--- src/rtl/aes_word_cnt_csr_if.sv ---
// Avalon-MM slave bus bundle for the word-count CSR block.
interface aes_word_cnt_csr_if #(
  parameter int unsigned ADDR_W = 32,
  parameter int unsigned DATA_W = 32
);
  logic [ADDR_W-1:0] avs_address;
  logic              avs_read;
  logic              avs_write;
  logic [DATA_W-1:0] avs_writedata;
  logic [DATA_W-1:0] avs_readdata;
  logic              avs_readdatavalid;
  logic              avs_waitrequest;

  modport master (
    output avs_address, avs_read, avs_write, avs_writedata,
    input  avs_readdata, avs_readdatavalid, avs_waitrequest
  );

  modport slave (
    input  avs_address, avs_read, avs_write, avs_writedata,
    output avs_readdata, avs_readdatavalid, avs_waitrequest
  );
endinterface

--- src/rtl/aes_word_cnt_csr.sv ---
// Snoops the generator/adder/remover stream handshakes and exposes saturating
// word counts plus a CTRL register over an Avalon-MM slave with read latency 1.
module aes_word_cnt_csr #(
  parameter int unsigned       ADDR_W    = 32,
  parameter int unsigned       DATA_W    = 32,
  parameter int unsigned       CNT_W     = 8,
  parameter logic [ADDR_W-1:0] BASE_ADDR = ADDR_W'('h1000)
) (
  input  logic                clk,
  input  logic                rst_n,
  input  logic                msg_valid,
  input  logic                msg_ready,
  input  logic                adder_valid,
  input  logic                adder_ready,
  input  logic                remover_valid,
  input  logic                remover_ready,
  aes_word_cnt_csr_if.slave   avs
);

  logic [2:0]        ev;
  logic              hit;
  logic [1:0]        sel;
  logic              wr_hit;
  logic              clr_all;
  logic [CNT_W-1:0]  cnt [3];
  logic [2:0]        ovf;
  logic              en;
  logic [DATA_W-1:0] rd_val;
  logic [DATA_W-1:0] readdata_q;
  logic              readdatavalid_q;
  logic              unused_wdata;

  assign ev      = {remover_valid & remover_ready,
                    adder_valid   & adder_ready,
                    msg_valid     & msg_ready};
  assign hit     = (avs.avs_address[ADDR_W-1:4] == BASE_ADDR[ADDR_W-1:4]) &&
                   (avs.avs_address[1:0] == 2'b00);
  assign sel     = avs.avs_address[3:2];
  assign wr_hit  = avs.avs_write & hit;
  assign clr_all = wr_hit && (sel == 2'd3) && avs.avs_writedata[1];

  assign unused_wdata = ^avs.avs_writedata[DATA_W-1:2];

  // Misses decode to zero so the master always gets a response.
  always_comb begin
    rd_val = '0;
    if (hit) begin
      case (sel)
        2'd0: begin
          rd_val[CNT_W-1:0] = cnt[0];
          rd_val[DATA_W-1]  = ovf[0];
        end
        2'd1: begin
          rd_val[CNT_W-1:0] = cnt[1];
          rd_val[DATA_W-1]  = ovf[1];
        end
        2'd2: begin
          rd_val[CNT_W-1:0] = cnt[2];
          rd_val[DATA_W-1]  = ovf[2];
        end
        default: rd_val[0] = en;
      endcase
    end
  end

  always_ff @(posedge clk or negedge rst_n) begin
    if (!rst_n) begin
      for (int unsigned i = 0; i < 3; i++) begin
        cnt[i] <= '0;
      end
      ovf             <= '0;
      en              <= 1'b1;
      readdata_q      <= '0;
      readdatavalid_q <= 1'b0;
    end else begin
      readdatavalid_q <= avs.avs_read;
      if (avs.avs_read) begin
        readdata_q <= rd_val;
      end
      if (wr_hit && (sel == 2'd3)) begin
        en <= avs.avs_writedata[0];
      end
      // Clear wins over the old count but a same-cycle event still lands as 1.
      for (int unsigned i = 0; i < 3; i++) begin
        if (clr_all || (wr_hit && (sel == 2'(i)))) begin
          cnt[i] <= (ev[i] && en) ? CNT_W'(1) : '0;
          ovf[i] <= 1'b0;
        end else if (ev[i] && en) begin
          if (cnt[i] == '1) begin
            ovf[i] <= 1'b1;
          end else begin
            cnt[i] <= cnt[i] + CNT_W'(1);
          end
        end
      end
    end
  end

  assign avs.avs_readdata      = readdata_q;
  assign avs.avs_readdatavalid = readdatavalid_q;
  assign avs.avs_waitrequest   = 1'b0;

endmodule

--- src/flat_wrapper.sv ---
// flat-port wrapper written by rule: the top's interface ports become plain ports
module aes_word_cnt_csr_flat 
#(
  parameter int unsigned       ADDR_W    = 32,
  parameter int unsigned       DATA_W    = 32,
  parameter int unsigned       CNT_W     = 8,
  parameter logic [ADDR_W-1:0] BASE_ADDR = ADDR_W'('h1000)
)
  (clk, rst_n, msg_valid, msg_ready, adder_valid, adder_ready, remover_valid, remover_ready, avs_avs_address, avs_avs_read, avs_avs_write, avs_avs_writedata, avs_avs_readdata, avs_avs_readdatavalid, avs_avs_waitrequest);
  aes_word_cnt_csr_if #(.ADDR_W(ADDR_W), .DATA_W(DATA_W)) avs_i ();
  input  logic clk;
  input  logic rst_n;
  input  logic msg_valid;
  input  logic msg_ready;
  input  logic adder_valid;
  input  logic adder_ready;
  input  logic remover_valid;
  input  logic remover_ready;
  input wire logic [$bits(avs_i.avs_address)-1:0] avs_avs_address;
  input wire logic [$bits(avs_i.avs_read)-1:0] avs_avs_read;
  input wire logic [$bits(avs_i.avs_write)-1:0] avs_avs_write;
  input wire logic [$bits(avs_i.avs_writedata)-1:0] avs_avs_writedata;
  output wire logic [$bits(avs_i.avs_readdata)-1:0] avs_avs_readdata;
  output wire logic [$bits(avs_i.avs_readdatavalid)-1:0] avs_avs_readdatavalid;
  output wire logic [$bits(avs_i.avs_waitrequest)-1:0] avs_avs_waitrequest;
  assign avs_i.avs_address = avs_avs_address;
  assign avs_i.avs_read = avs_avs_read;
  assign avs_i.avs_write = avs_avs_write;
  assign avs_i.avs_writedata = avs_avs_writedata;
  assign avs_avs_readdata = avs_i.avs_readdata;
  assign avs_avs_readdatavalid = avs_i.avs_readdatavalid;
  assign avs_avs_waitrequest = avs_i.avs_waitrequest;
  aes_word_cnt_csr #(.ADDR_W(ADDR_W), .DATA_W(DATA_W), .CNT_W(CNT_W), .BASE_ADDR(BASE_ADDR)) u_core (.clk(clk), .rst_n(rst_n), .msg_valid(msg_valid), .msg_ready(msg_ready), .adder_valid(adder_valid), .adder_ready(adder_ready), .remover_valid(remover_valid), .remover_ready(remover_ready), .avs(avs_i));
endmodule
--- config.mk ---
export PLATFORM = ihp-sg13g2
export DESIGN_NAME = aes_word_cnt_csr_flat
export DESIGN_NICKNAME = d
export VERILOG_FILES = /design/src/rtl/aes_word_cnt_csr_if.sv /design/src/rtl/aes_word_cnt_csr.sv /design/src/flat_wrapper.sv
export SDC_FILE = /design/constraint.sdc
export NUM_CORES = 1
export LEC_CHECK = 0
export CAP_MARGIN = 20
export CORE_AREA = 25 25 111 114
export CTS_CLUSTER_DIAMETER = 80
export DETAILED_ROUTE_END_ITERATION = 12
export DIE_AREA = 0 0 136 139
export DONT_BUFFER_PORTS = 1
export PLACE_DENSITY = 0.75
export RECOVER_POWER = 100
export SYNTH_ARGS = -nofsm -noshare
export SYNTH_HDL_FRONTEND = slang
export SYNTH_SLANG_ARGS = --single-unit
--- constraint.sdc ---
create_clock -name clk -period 1.1 [get_ports clk]
set_input_delay 0.11 -clock clk [delete_from_list [all_inputs] [get_ports clk]]
set_output_delay 0.11 -clock clk [all_outputs]
set_load 0.05 [all_outputs]
Word-level counts from Yosys, hierarchy flattened
Cells that the tools add are included.
{ "word_totals": {"ff_bits": 38, "latchBits": 0, "ramBits": 0, "rom_bits": 0, "out_inout_bits": 34, "wordCells": 78, "memories": 0} }
{ "classes": {"add_sub_neg": 3, "n_mul": 0, "div_mod_pow": 0, "order_cmp": 0, "eq_ne": 10, "n_shift": 0, "mux": 26, "bitwise": 4, "reduce_logical": 26} }
{ "ops": {"columns": ["op", "count"], "rows": [
  ["two-way mux 8 bit", 10],
  ["== test 28 x 9 -> 1 bit, second input constant", 1],
  ["adder 8 x 1 -> 8 bit, second input constant", 3],
  ["== test 8 bit, second input constant", 3],
  ["case mux 7 bit (3 select lines)", 1],
  ["two-way mux 1 bit", 13],
  ["AND reduction 2 bit", 6],
  ["nonzero test 2 bit", 6],
  ["logical AND 1 bit", 9],
  ["!= test 2 x 1 -> 1 bit, second input constant", 3],
  ["case mux 1 bit (3 select lines)", 2],
  ["AND 1 bit", 4],
  ["== test 2 bit, second input constant", 2],
  ["logical NOT 2 bit", 2],
  ["logical OR 1 bit", 3],
  ["== test 2 x 1 -> 1 bit, second input constant", 1]
]} }

Depth between registers and ports, before layout
Gate-level depths: netlist (run 1).
{ "logic_depth": {"ltp_word": 8, "mapped_depth": 6, "mapped_depth_nobuf": 4} }

Worst setup path after synthesis (run 1)
OpenSTA, ideal clock, no wires.
{ "synth_timing": {"kind": "reg2reg", "startpoint": "reg u_core.en", "endpoint": "reg u_core.cnt[21] (netlist bit)", "setup_time_ns": 0.145, "t_arrival_ns": 0.853, "t_required_ns": 0.955, "slack_ns": 0.102, "stages_incl_launch_ff": 5, "n_path_buf": 0, "period_less_slack_ns": 0.998, "cell_sequence": "dfrbpq_1 -> nand3b_1 -> nor3_1 -> and3_1 -> a221oi_1"} }
{ "synth_via": {"elab_chain_cells": 3} }
{ "synth_lines": {"columns": ["element", "line_no", "rtl"], "rows": [
  ["from (decl)", "aes_word_cnt_csr.sv:27", "logic en;"],
  ["from (signal assigned)", "aes_word_cnt_csr.sv:81", "en <= avs.avs_writedata[0];"],
  ["logical AND 1 bit", "aes_word_cnt_csr.sv:88", "end else if (ev[i] && en) begin"],
  ["nonzero test 2 bit (no line)", null, null],
  ["AND reduction 2 bit (no line)", null, null],
  ["to (signal, indexed assignment)", "aes_word_cnt_csr.sv:86", "cnt[i] <= (ev[i] && en) ? CNT_W'(1) : '0;"],
  ["to (signal, indexed assignment)", "aes_word_cnt_csr.sv:92", "cnt[i] <= cnt[i] + CNT_W'(1);"],
  ["to (decl)", "aes_word_cnt_csr.sv:25", "logic [CNT_W-1:0] cnt [3];"]
]} }
No other way between the ends.
A chain may end at the register's enable or synchronous reset.

Worst setup path after layout (run 1)
{ "layout_timing": {"startpoint": "reg u_core.en", "endpoint": "reg u_core.cnt[1] (netlist bit)"} }
The elaborated chain is that of the path after synthesis.

==> reports/results.ini, run 1 <==
[setup_path]
critical-path-top-delay-family=simple AND/OR/NAND/NOR gates
r2r_slack_ns=0.05
cp-end-kind=flip-flop
crit_buf_inv=3
critPathKind=reg -> reg
cp.required_ns=1.20
startpoint_type=flip-flop
ff2ff_path_depth=7
worstPathArrival_ns=1.15
path_cells=buf_1 -> nand3b_1 -> buf_4 -> buf_1 -> or2_1 -> or3_1 -> a21oi_1
crit_cells=7
critPathSlowestCell=dfrbpq_2
critPathMaxFanout=5
max_stage_delay_ns=0.20
cpMostUsedCell=buf_1

[power]
switchingPower_uw=993
seqPwrFrac=0.633
ir_worst_vdd_mv=7.74
clockPowerShare=0.160
finalPower_mw=3.92
combPwrFrac=0.207
p_sw_frac=0.253
powerDensity_nw_per_um2=856
leakagePower_nw=196
p_int_mw=2.92

[floorplanning]
io-pin-count=108
tap_cells=0
die_w_um=136
rows=23
start_util=0.563
die_h_um=139
core_area_um2=7430
die_area_um2=18900

[global_route]
antenna_found_initial=0
gr-total-overflow=0
grt_pass1_wl_mm=13.8
grt_pass1_vias=1994
grt_start_max_net_pins=36
grtUsageTotal=0.0671

[timing]
tightest_slew_ns=0.658
drv_fanout=2
min_period_ns=1.05
fin_crit_sh=0.955
drv_slew=0
rsz0062_at_grt=true
max_freq_mhz=952
slew_headroom=0.738
hold_violations=0
skew_ns=0.00390
post-route-worst-setup-slack_ns=0.0494
setup_viol=0

[outcome]
violations=max-fanout violations
outcome=complete, but fails checks

[logic_synthesis]
ys_seq_area_frac=0.445
ys_warn_count=1
syn_area_per_cell_um2=15.6
ys_ff_latch=38
syn-cell-area_um2=4180
syn_inst=268
synth_cell_types=30

[job]
drv_cap=0

[cells_and_area]
antenna_cells=0
final-instance-count-excl-fill=305
drive_gt1_frac=0.0852
fillers=399
final_util=0.616
area_growth_pct=9.46
num-nets-final=379

[clock_tree]
cts_buffers=9
cts_tree=built
cts_max_level=3
clk_latency_ns=0.23
clkTransAtPathRegs_ns=0.04
cts.sinks=38
clock_path_buffers=2
root_buffer=buf_4

[placement]
place_ws_ns=0.000936
place_congestion=0.641
port-buffer-count=0
dp_hpwl_mm=7.28
dp.cells=284

[route]
wire_per_inst_um=30.8
firstDrtPassIters=6
wl_mm=9.41
routed-via-count=1997
viasPerCell=6.55
drtIter0Drc=180
ant_nets=0
drc=0

[hold_path]
min_path_cells=2
hold_class=in -> reg

## synth_stat cells
cell type / n / area [um^2]
dfrbpq_1: 38 / 1860
buf_1: 29 / 210
nor2_1: 20 / 145
a21oi_1: 19 / 172
o21ai_1: 17 / 154
inv_1: 16 / 87.1
and2_1: 13 / 118
a221oi_1: 10 / 145
nand2_1: 10 / 72.6
mux2_1: 9 / 163
nand2b_1: 9 / 81.6
nand4_1: 9 / 98.0
nor3_1: 9 / 81.6
a22oi_1: 8 / 86.8
and3_1: 6 / 76.2
and4_1: 6 / 87.1
nand3_1: 6 / 54.4
nor4_2: 6 / 131
nand3b_1: 5 / 63.5
nor2b_1: 3 / 27.2
nor4_1: 3 / 32.7
or2_1: 3 / 27.2
or3_1: 3 / 38.1
a21o_1: 2 / 25.4
buf_2: 2 / 18.1
buf_4: 2 / 29.0
nor3_2: 2 / 32.7
mux4_1: 1 / 38.1
or4_1: 1 / 14.5
tielo: 1 / 7.26
## per-stage QoR
step / setup TNS [ns] / hold slack (ns) / instance area, um^2
6_report: 0 / 0.0201 / 4580
5_1_grt: -0.0514 / 0.00345 / 4580
4_1_cts: 0 / 0.00122 / 4480
3_5_place_dp: 0 / 0.148 / 4290
3_3_place_gp: 0 / 0.147 / 4290
2_1_floorplan: 0 / 0.142 / 4350
## registers in the layout, summed over array words and instances (netlist names)
register,flops
u_core.ovf,3
u_core.avs.avs_readdatavalid,1
u_core.en,1
u_core.avs.avs_readdata,9
u_core.cnt,24
## layout make-up
cell class                 count  area (um^2)  area share
multi-input combinational    180         1990       0.435
tie                           24          174      0.0381
inverter                      16         87.1      0.0190
timing repair buffer          36          321      0.0702
clock buffer                   9          131      0.0285
clock inverter                 2         10.9     0.00238
sequential                    38         1860       0.407
## power by group through the flow
stage          registers (mW)  logic (mW)  clock network (mW)
3_3_place_gp             2.49       0.712                   0
5_1_grt                  2.51       0.898               0.699
6_report                 2.48       0.809               0.627
3_5_place_dp             2.50       0.743                   0
4_1_cts                  2.48       0.754               0.634
2_1_floorplan            2.49       0.531                   0
## cell usage in the layout (no fill, tap or decap)
master / count
a21o_1: 2
a21oi_1: 19
a221oi_1: 10
a22oi_1: 8
and2_1: 13
and3_1: 6
and4_1: 6
buf_1: 26
buf_2: 4
buf_4: 10
dfrbpq_1: 37
dfrbpq_2: 1
dlygate4sd3_1: 5
inv_1: 18
mux2_1: 9
mux4_1: 1
nand2_1: 10
nand2b_1: 9
nand3_1: 6
nand3b_1: 5
nand4_1: 9
nor2_1: 19
nor2_2: 1
nor2b_1: 3
nor3_1: 8
nor3_2: 3
nor4_1: 2
nor4_2: 7
o21ai_1: 17
or2_1: 3
or3_1: 3
or4_1: 1
tielo: 24
## path summary, 6_finish.rpt
| path | startpoint | end |
|---|---|---|
| hold reg to reg | u_core.ovf[1]$_DFFE_PN0P_ | u_core.ovf[1]$_DFFE_PN0P_ |
| setup reg to reg | u_core.en$_DFFE_PN1P_ | u_core.cnt[1]$_DFFE_PN0P_ |
| hold / removal | avs_avs_read | u_core.avs.avs_readdata[5]$_DFFE_PN0P_ |
| setup / recovery | u_core.en$_DFFE_PN1P_ | u_core.cnt[1]$_DFFE_PN0P_ |
| max in group asynchronous | rst_n | u_core.avs.avs_readdata[3]$_DFFE_PN0P_ |
| min in group asynchronous | rst_n | u_core.cnt[23]$_DFFE_PN0P_ |
## cell families (layout without fill, tap and decap cells)
kind of cell / Yosys count / in the layout / share of synthesized area
muxes: 10 / 10 / 0.0482
AOI/OAI and AO/OA: 56 / 56 / 0.140
buffers and inverters: 49 / 63 / 0.0825
and+or+nand+nor: 114 / 114 / 0.283
DFF: 38 / 38 / 0.445
other: 1 / 24 / 0.00174
## repair_timing
item | in CTS | in global routing
hold buffers | 2 | 3
endpoints found under the hold margin | 5 | 29
setup buffers | 1 | 4
gates cloned | 0 | 0
resized for setup | 0 | 6
endpoints found under the setup margin | 1 | 14
pin swaps | 0 | 2
## per-layer routing
metal	routed length, um	share of wire	track usage
Metal5	12	0.0013	0
Metal4	249	0.026	0
Metal3	4740	0.50	0.118
Metal2	4400	0.47	0.153
Power figures use the tool's default switching activity.
==> run 2: changes to the inputs <==
Settings changed: CORE_AREA 25 25 111 114 to 25 25 129 132, DIE_AREA 0 0 136 139 to 0 0 154 157, PLACE_DENSITY 0.75 to unset.
==> run 2 against run 1 <==
Against the previous run:
- the flow still finishes with violations (max-fanout violations)
- hold slack worse by 0.0072 ns
- flip-flop and latch count stayed put
- count of clock-buffer cells in the layout unchanged
- non-clock buffer count is 10 higher
- maximum frequency rose by 1.9%
- routed wire length up 6.9%
- global-route usage fell by 1.1 points
- die area rose by 28%
- largest cell class unchanged
- largest power group unchanged
==> reports/results.ini, run 2 (same netlist as run 1, synthesis figures left out) <==
[floorplanning]
rows=27  ; was 23
io-pin-count=108  ; unchanged
die_w_um=154  ; was 136 um
die_h_um=157  ; was 139 um
start_util=0.397  ; was 0.563
tap_cells=0  ; unchanged
core_area_um2=10500  ; was 7430 um^2
die_area_um2=24200  ; was 18900 um^2

[power]
leakagePower_nw=380  ; was 196 nW
powerDensity_nw_per_um2=839  ; was 856 nW/um^2
finalPower_mw=3.93  ; was 3.92 mW
ir_worst_vdd_mv=6.52  ; was 7.74 mV

[global_route]
grt_pass1_vias=2059  ; was 1994
grt_pass1_wl_mm=14.5  ; was 13.8 mm
antenna_found_initial=0  ; unchanged
gr-total-overflow=0  ; unchanged
grt_start_max_net_pins=27  ; was 36
grtUsageTotal=0.0560  ; was 0.0671

[route]
wire_per_inst_um=31.9  ; was 30.8 um
drc=0  ; unchanged
wl_mm=10.1  ; was 9.41 mm
viasPerCell=6.56  ; was 6.55
firstDrtPassIters=4  ; was 6
routed-via-count=2067  ; was 1997
drtIter0Drc=133  ; was 180
ant_nets=0  ; unchanged

[timing]
fin_crit_sh=0.937  ; was 0.955
min_period_ns=1.03  ; was 1.05 ns
rsz0062_at_grt=false  ; was true
drv_fanout=1  ; was 2
max_freq_mhz=970  ; was 952 MHz
fin_hold_ws_ns=0.0130  ; was 0.0201 ns
drv_slew=0  ; unchanged
tightest_slew_ns=0.593  ; was 0.658 ns
setup_viol=0  ; unchanged
slew_headroom=0.764  ; was 0.738
skew_ns=0.00659  ; was 0.00390 ns
hold_violations=0  ; unchanged
tns_ns=0  ; unchanged
post-route-worst-setup-slack_ns=0.0694  ; was 0.0494 ns

[cells_and_area]
final_cell_mix=dfrbpq_1, buf_1, tielo  ; unchanged
area_growth_pct=12.1  ; was 9.46%
drive_gt1_frac=0.0794  ; was 0.0852
antenna_cells=0  ; unchanged
top_register=u_core.cnt  ; unchanged
largest_reg_flops=24  ; unchanged
num-nets-final=389  ; was 379
final_util=0.445  ; was 0.616
layout_commonest_cell=dfrbpq_1  ; unchanged

[setup_path]
startpoint=u_core.en$_DFFE_PN1P_  ; unchanged
cp.required_ns=1.21  ; was 1.20 ns
cp-end-kind=flip-flop  ; unchanged
ff2ff_path_depth=4  ; was 7
r2r_slack_ns=0.07  ; was 0.05 ns
worstPathArrival_ns=1.14  ; was 1.15 ns
critPathKind=reg -> reg  ; unchanged
critPathMaxFanout=5  ; unchanged
crit_end=u_core.cnt[23]$_DFFE_PN0P_  ; was u_core.cnt[1]$_DFFE_PN0P_
startpoint_type=flip-flop  ; unchanged
regToRegEndpoint=u_core.cnt[23]$_DFFE_PN0P_  ; was u_core.cnt[1]$_DFFE_PN0P_
r2r_start=u_core.en$_DFFE_PN1P_  ; unchanged

[outcome]
violations=max-fanout violations  ; unchanged
outcome=complete, but fails checks  ; unchanged

[placement]
place_congestion=0.615  ; was 0.641
port-buffer-count=0  ; unchanged
place_ws_ns=-0.0325  ; was 0.000936 ns
dp_hpwl_mm=7.60  ; was 7.28 mm

[clock_tree]
cts_tree=built  ; unchanged
clock_path_buffers=2  ; unchanged
cts.sinks=38  ; unchanged
clkTransAtPathRegs_ns=0.05  ; was 0.04 ns
cts_buffers=9  ; unchanged
cts_max_level=3  ; unchanged
clk_latency_ns=0.23  ; about the same
root_buffer=buf_4  ; unchanged

[job]
drv_cap=0  ; unchanged

[hold_path]
hold_class=in -> reg  ; unchanged

[run 2: metal layers]
layer,track usage,wire length [um]
Metal2,0.130,4880
Metal3,0.0978,4970
Metal4,0,212
Metal5,0,0
[run 2: repair_timing]
item	in CTS	in global routing
setup buffers	1	3
gates resized for setup	1	2
endpoints found under the hold margin	12	24
pin swaps	0	2
endpoints found under the setup margin	7	17
hold buffers	7	2
[run 2: layout make-up]
cell class                      instances  area, um^2
Clock buffer                            9         131
Clock inverter                          2        10.9
Sequential cell                        38        1860
Timing Repair Buffer                   46         452
Tie cell                               24         174
Inverter                               16        87.1
Multi-Input combinational cell        180        1970
Fill cell                             657        5850
[run 2: per-stage QoR]
step	instance area (um^2)	std cells
floorplan	4350	291
global placement	4340	290
detailed placement	4340	290
CTS	4620	309
global route	4680	315
finish	4680	315
[run 2: worst min path at each step]
stage | depth (start not counted) | from | end | slack, ns
2_1_floorplan | 0 | avs_avs_read | u_core.avs.avs_readdatavalid$_DFF_PN0_ | 0.14
3_3_place_gp | 0 | avs_avs_read | u_core.avs.avs_readdatavalid$_DFF_PN0_ | 0.15
3_5_place_dp | 0 | avs_avs_read | u_core.avs.avs_readdatavalid$_DFF_PN0_ | 0.15
4_1_cts | 0 | rst_n | u_core.cnt[6]$_DFFE_PN0P_ | 0.0005
5_1_grt | 2 | avs_avs_read | u_core.avs.avs_readdata[6]$_DFFE_PN0P_ | 0.008
6_report | 2 | avs_avs_read | u_core.avs.avs_readdata[6]$_DFFE_PN0P_ | 0.01
[run 2: where the power goes]
part	total, mW	switching [mW]	internal [mW]
clock	0.623	0.318	0.305
sequential	2.44	0.148	2.29
combinational	0.872	0.519	0.354
total	3.93	0.985	2.95
[run 2: critical path, stage by stage (launching register included)]
cell	delay [ns]
dfrbpq_2	0.24
nand3b_1	0.18
nor4_1	0.30
a21oi_1	0.12
nor2_1	0.06
==> run 3: changes to the inputs <==
Settings changed: GPL_TIMING_DRIVEN set to 0.
==> run 3 against run 2 <==
Against the previous run:
- the flow still finishes with violations (max-fanout violations)
- first-iteration DRC count rose by 2.3%
- die area did not move
- critical endpoint is now u_core.cnt[19]$_DFFE_PN0P_
- via count fell by 2.3%
- non-clock buffer count rose by 6
==> reports/results.ini, run 3 (same netlist as run 1, synthesis figures left out) <==
[outcome]
outcome=complete, but fails checks  ; unchanged
violations=max-fanout violations  ; unchanged

[route]
drc=0  ; unchanged
routed-via-count=2019  ; was 2067
firstDrtPassIters=4  ; unchanged
ant_nets=0  ; unchanged
viasPerCell=6.29  ; was 6.56
wire_per_inst_um=30.2  ; was 31.9 um
wl_mm=9.69  ; was 10.1 mm
drtIter0Drc=136  ; was 133

[clock_tree]
clk_latency_ns=0.23  ; about the same
cts_buffers=9  ; unchanged
clock_path_buffers=2  ; unchanged
cts_max_level=3  ; unchanged
cts_tree=built  ; unchanged
clkTransAtPathRegs_ns=0.05  ; about the same
root_buffer=buf_4  ; unchanged
cts.sinks=38  ; unchanged

[global_route]
gr-total-overflow=0  ; unchanged
grt_pass1_vias=2017  ; was 2059
grtUsageTotal=0.0540  ; was 0.0560
grt_pass1_wl_mm=14.0  ; was 14.5 mm
grt_start_max_net_pins=23  ; was 27
antenna_found_initial=0  ; unchanged

[setup_path]
cpMostUsedCell=nand3b_1
max_stage_delay_ns=0.24  ; was 0.30 ns
cp.required_ns=1.21  ; about the same
regToRegEndpoint=u_core.cnt[19]$_DFFE_PN0P_  ; was u_core.cnt[23]$_DFFE_PN0P_
path_cells=nand3b_1 -> nor3_2 -> buf_2 -> nand3b_1 -> a21oi_1  ; was nand3b_1 -> nor4_1 -> a21oi_1 -> nor2_1
cp-end-kind=flip-flop  ; unchanged
startpoint_type=flip-flop  ; unchanged
startpoint=u_core.en$_DFFE_PN1P_  ; unchanged
ff2ff_path_depth=5  ; was 4
critPathMaxFanout=5  ; unchanged
r2r_start=u_core.en$_DFFE_PN1P_  ; unchanged
critPathKind=reg -> reg  ; unchanged
critPathSlowestCell=nand3b_1  ; was nor4_1
r2r_slack_ns=0.03  ; was 0.07 ns
worstPathArrival_ns=1.17  ; was 1.14 ns

[power]
finalPower_mw=3.90  ; was 3.93 mW
combPwrFrac=0.178  ; was 0.222
seqPwrFrac=0.661  ; was 0.620
p_sw_frac=0.252  ; was 0.250
switchingPower_uw=982  ; was 985 uW
ir_worst_vdd_mv=4.95  ; was 6.52 mV
clockPowerShare=0.161  ; was 0.159
powerDensity_nw_per_um2=820  ; was 839 nW/um^2
leakagePower_nw=375  ; was 380 nW
p_int_mw=2.91  ; was 2.95 mW

[timing]
fin_crit_sh=0.969  ; was 0.937
drv_slew=0  ; unchanged
drv_fanout=1  ; unchanged
rsz0062_at_grt=true  ; was false
min_period_ns=1.07  ; was 1.03 ns
setup_viol=0  ; unchanged
hold_violations=0  ; unchanged
fin_hold_ws_ns=0.0124  ; was 0.0130 ns
slew_headroom=0.777  ; was 0.764
tightest_slew_ns=0.558  ; was 0.593 ns
max_freq_mhz=938  ; was 970 MHz
post-route-worst-setup-slack_ns=0.0336  ; was 0.0694 ns
skew_ns=0.0103  ; was 0.00659 ns
tns_ns=0  ; unchanged

[job]
drv_cap=0  ; unchanged

[placement]
dp_hpwl_mm=7.39  ; was 7.60 mm
place_congestion=0.616  ; was 0.615
port-buffer-count=0  ; unchanged
place_ws_ns=-0.162  ; was -0.0325 ns

[cells_and_area]
area_growth_pct=13.6  ; was 12.1%
fillers=662  ; was 657
top_register=u_core.cnt  ; unchanged
largest_reg_flops=24  ; unchanged
multi_input_area_um2=2020  ; was 1970 um^2
num-nets-final=395  ; was 389
final_cell_mix=buf_1, dfrbpq_1, tielo  ; was dfrbpq_1, buf_1, tielo
drive_gt1_frac=0.109  ; was 0.0794
area.sequential_um2=1870  ; was 1860 um^2
antenna_cells=0  ; unchanged
layout_commonest_cell=buf_1  ; was dfrbpq_1

[floorplanning]
die_h_um=157  ; unchanged
core_area_um2=10500  ; unchanged
start_util=0.397  ; unchanged
tap_cells=0  ; unchanged
io-pin-count=108  ; unchanged
die_area_um2=24200  ; unchanged
rows=27  ; unchanged
die_w_um=154  ; unchanged

[hold_path]
min_path_cells=2  ; unchanged
worstHoldStart=avs_avs_read  ; unchanged
hold_class=in -> reg  ; unchanged
hold_end=u_core.avs.avs_readdata[3]$_DFFE_PN0P_  ; was u_core.avs.avs_readdata[6]$_DFFE_PN0P_

run 3: cell count changes in the layout (fill, tap and decap cells not counted), sizes merged:
| cell | delta |
|---|---|
| buf | +8 |
| dlygate4sd3 | -2 |
run 3: timing repair:
item | 4_1_cts | 5_1_grt
gates resized for setup | 6 | 8
pin swaps | 3 | 2
setup buffers | 2 | 5
endpoints found under the setup margin | 14 | 14
hold endpoints to repair | 15 | 24
hold buffers | 3 | 4
run 3: cell type report:
| type | count | area share |
|---|---|---|
| multi-input combinational | 180 | 0.425 |
| sequential | 38 | 0.394 |
| buffer | 32 | 0.0516 |
| timing repair buffer | 20 | 0.0447 |
| tie | 24 | 0.0367 |
| clock buffer | 9 | 0.0275 |
| inverter | 16 | 0.0183 |
| clock inverter | 2 | 0.00229 |
run 3: power groups by stage:
stage | sequential, mW | combinational [mW] | clock (mW)
finish | 2.58 | 0.694 | 0.628
global route | 2.62 | 0.768 | 0.711
global placement | 2.58 | 0.592 | 0
detailed placement | 2.58 | 0.614 | 0
CTS | 2.56 | 0.639 | 0.643
floorplan | 2.49 | 0.531 | 0
run 3: worst max-delay path by stage:
stage / depth (start not counted) / endpoint / slack (ns)
after floorplan: 4 / u_core.cnt[21]$_DFFE_PN0P_ / 0.10
after global placement: 4 / u_core.cnt[21]$_DFFE_PN0P_ / -0.18
after detailed placement: 4 / u_core.cnt[21]$_DFFE_PN0P_ / -0.16
after CTS: 5 / u_core.cnt[0]$_DFFE_PN0P_ / 0.001
after global routing: 5 / u_core.cnt[20]$_DFFE_PN0P_ / -0.03
final: 5 / u_core.cnt[19]$_DFFE_PN0P_ / 0.03
run 3: critical path: cells and delay by family (launching register included):
family                 cells  cell delay [ns]
AO/OA/AOI/OAI              1             0.08
buffers and inverters      1             0.13
flip-flops                 1             0.23
AND/OR/NAND/NOR            3             0.50
run 3: through the flow:
| step | utilization | instance area, um^2 | instances |
|---|---|---|---|
| global placement | 0.413 | 4350 | 291 |
| floorplan | - | 4350 | 291 |
| detailed placement | 0.416 | 4380 | 295 |
| global route | 0.451 | 4750 | 321 |
| CTS | 0.438 | 4620 | 311 |
| finish | 0.451 | 4750 | 321 |
run 3: metal layers:
layer | wire (um) | vias up | global-route usage
Metal2 | 4530 | 909 | 0.123
Metal4 | 284 | 6 | 0.00384
Metal1 | - | 1060 | -
Metal5 | 8 | - | 0
Metal3 | 4870 | 44 | 0.0932
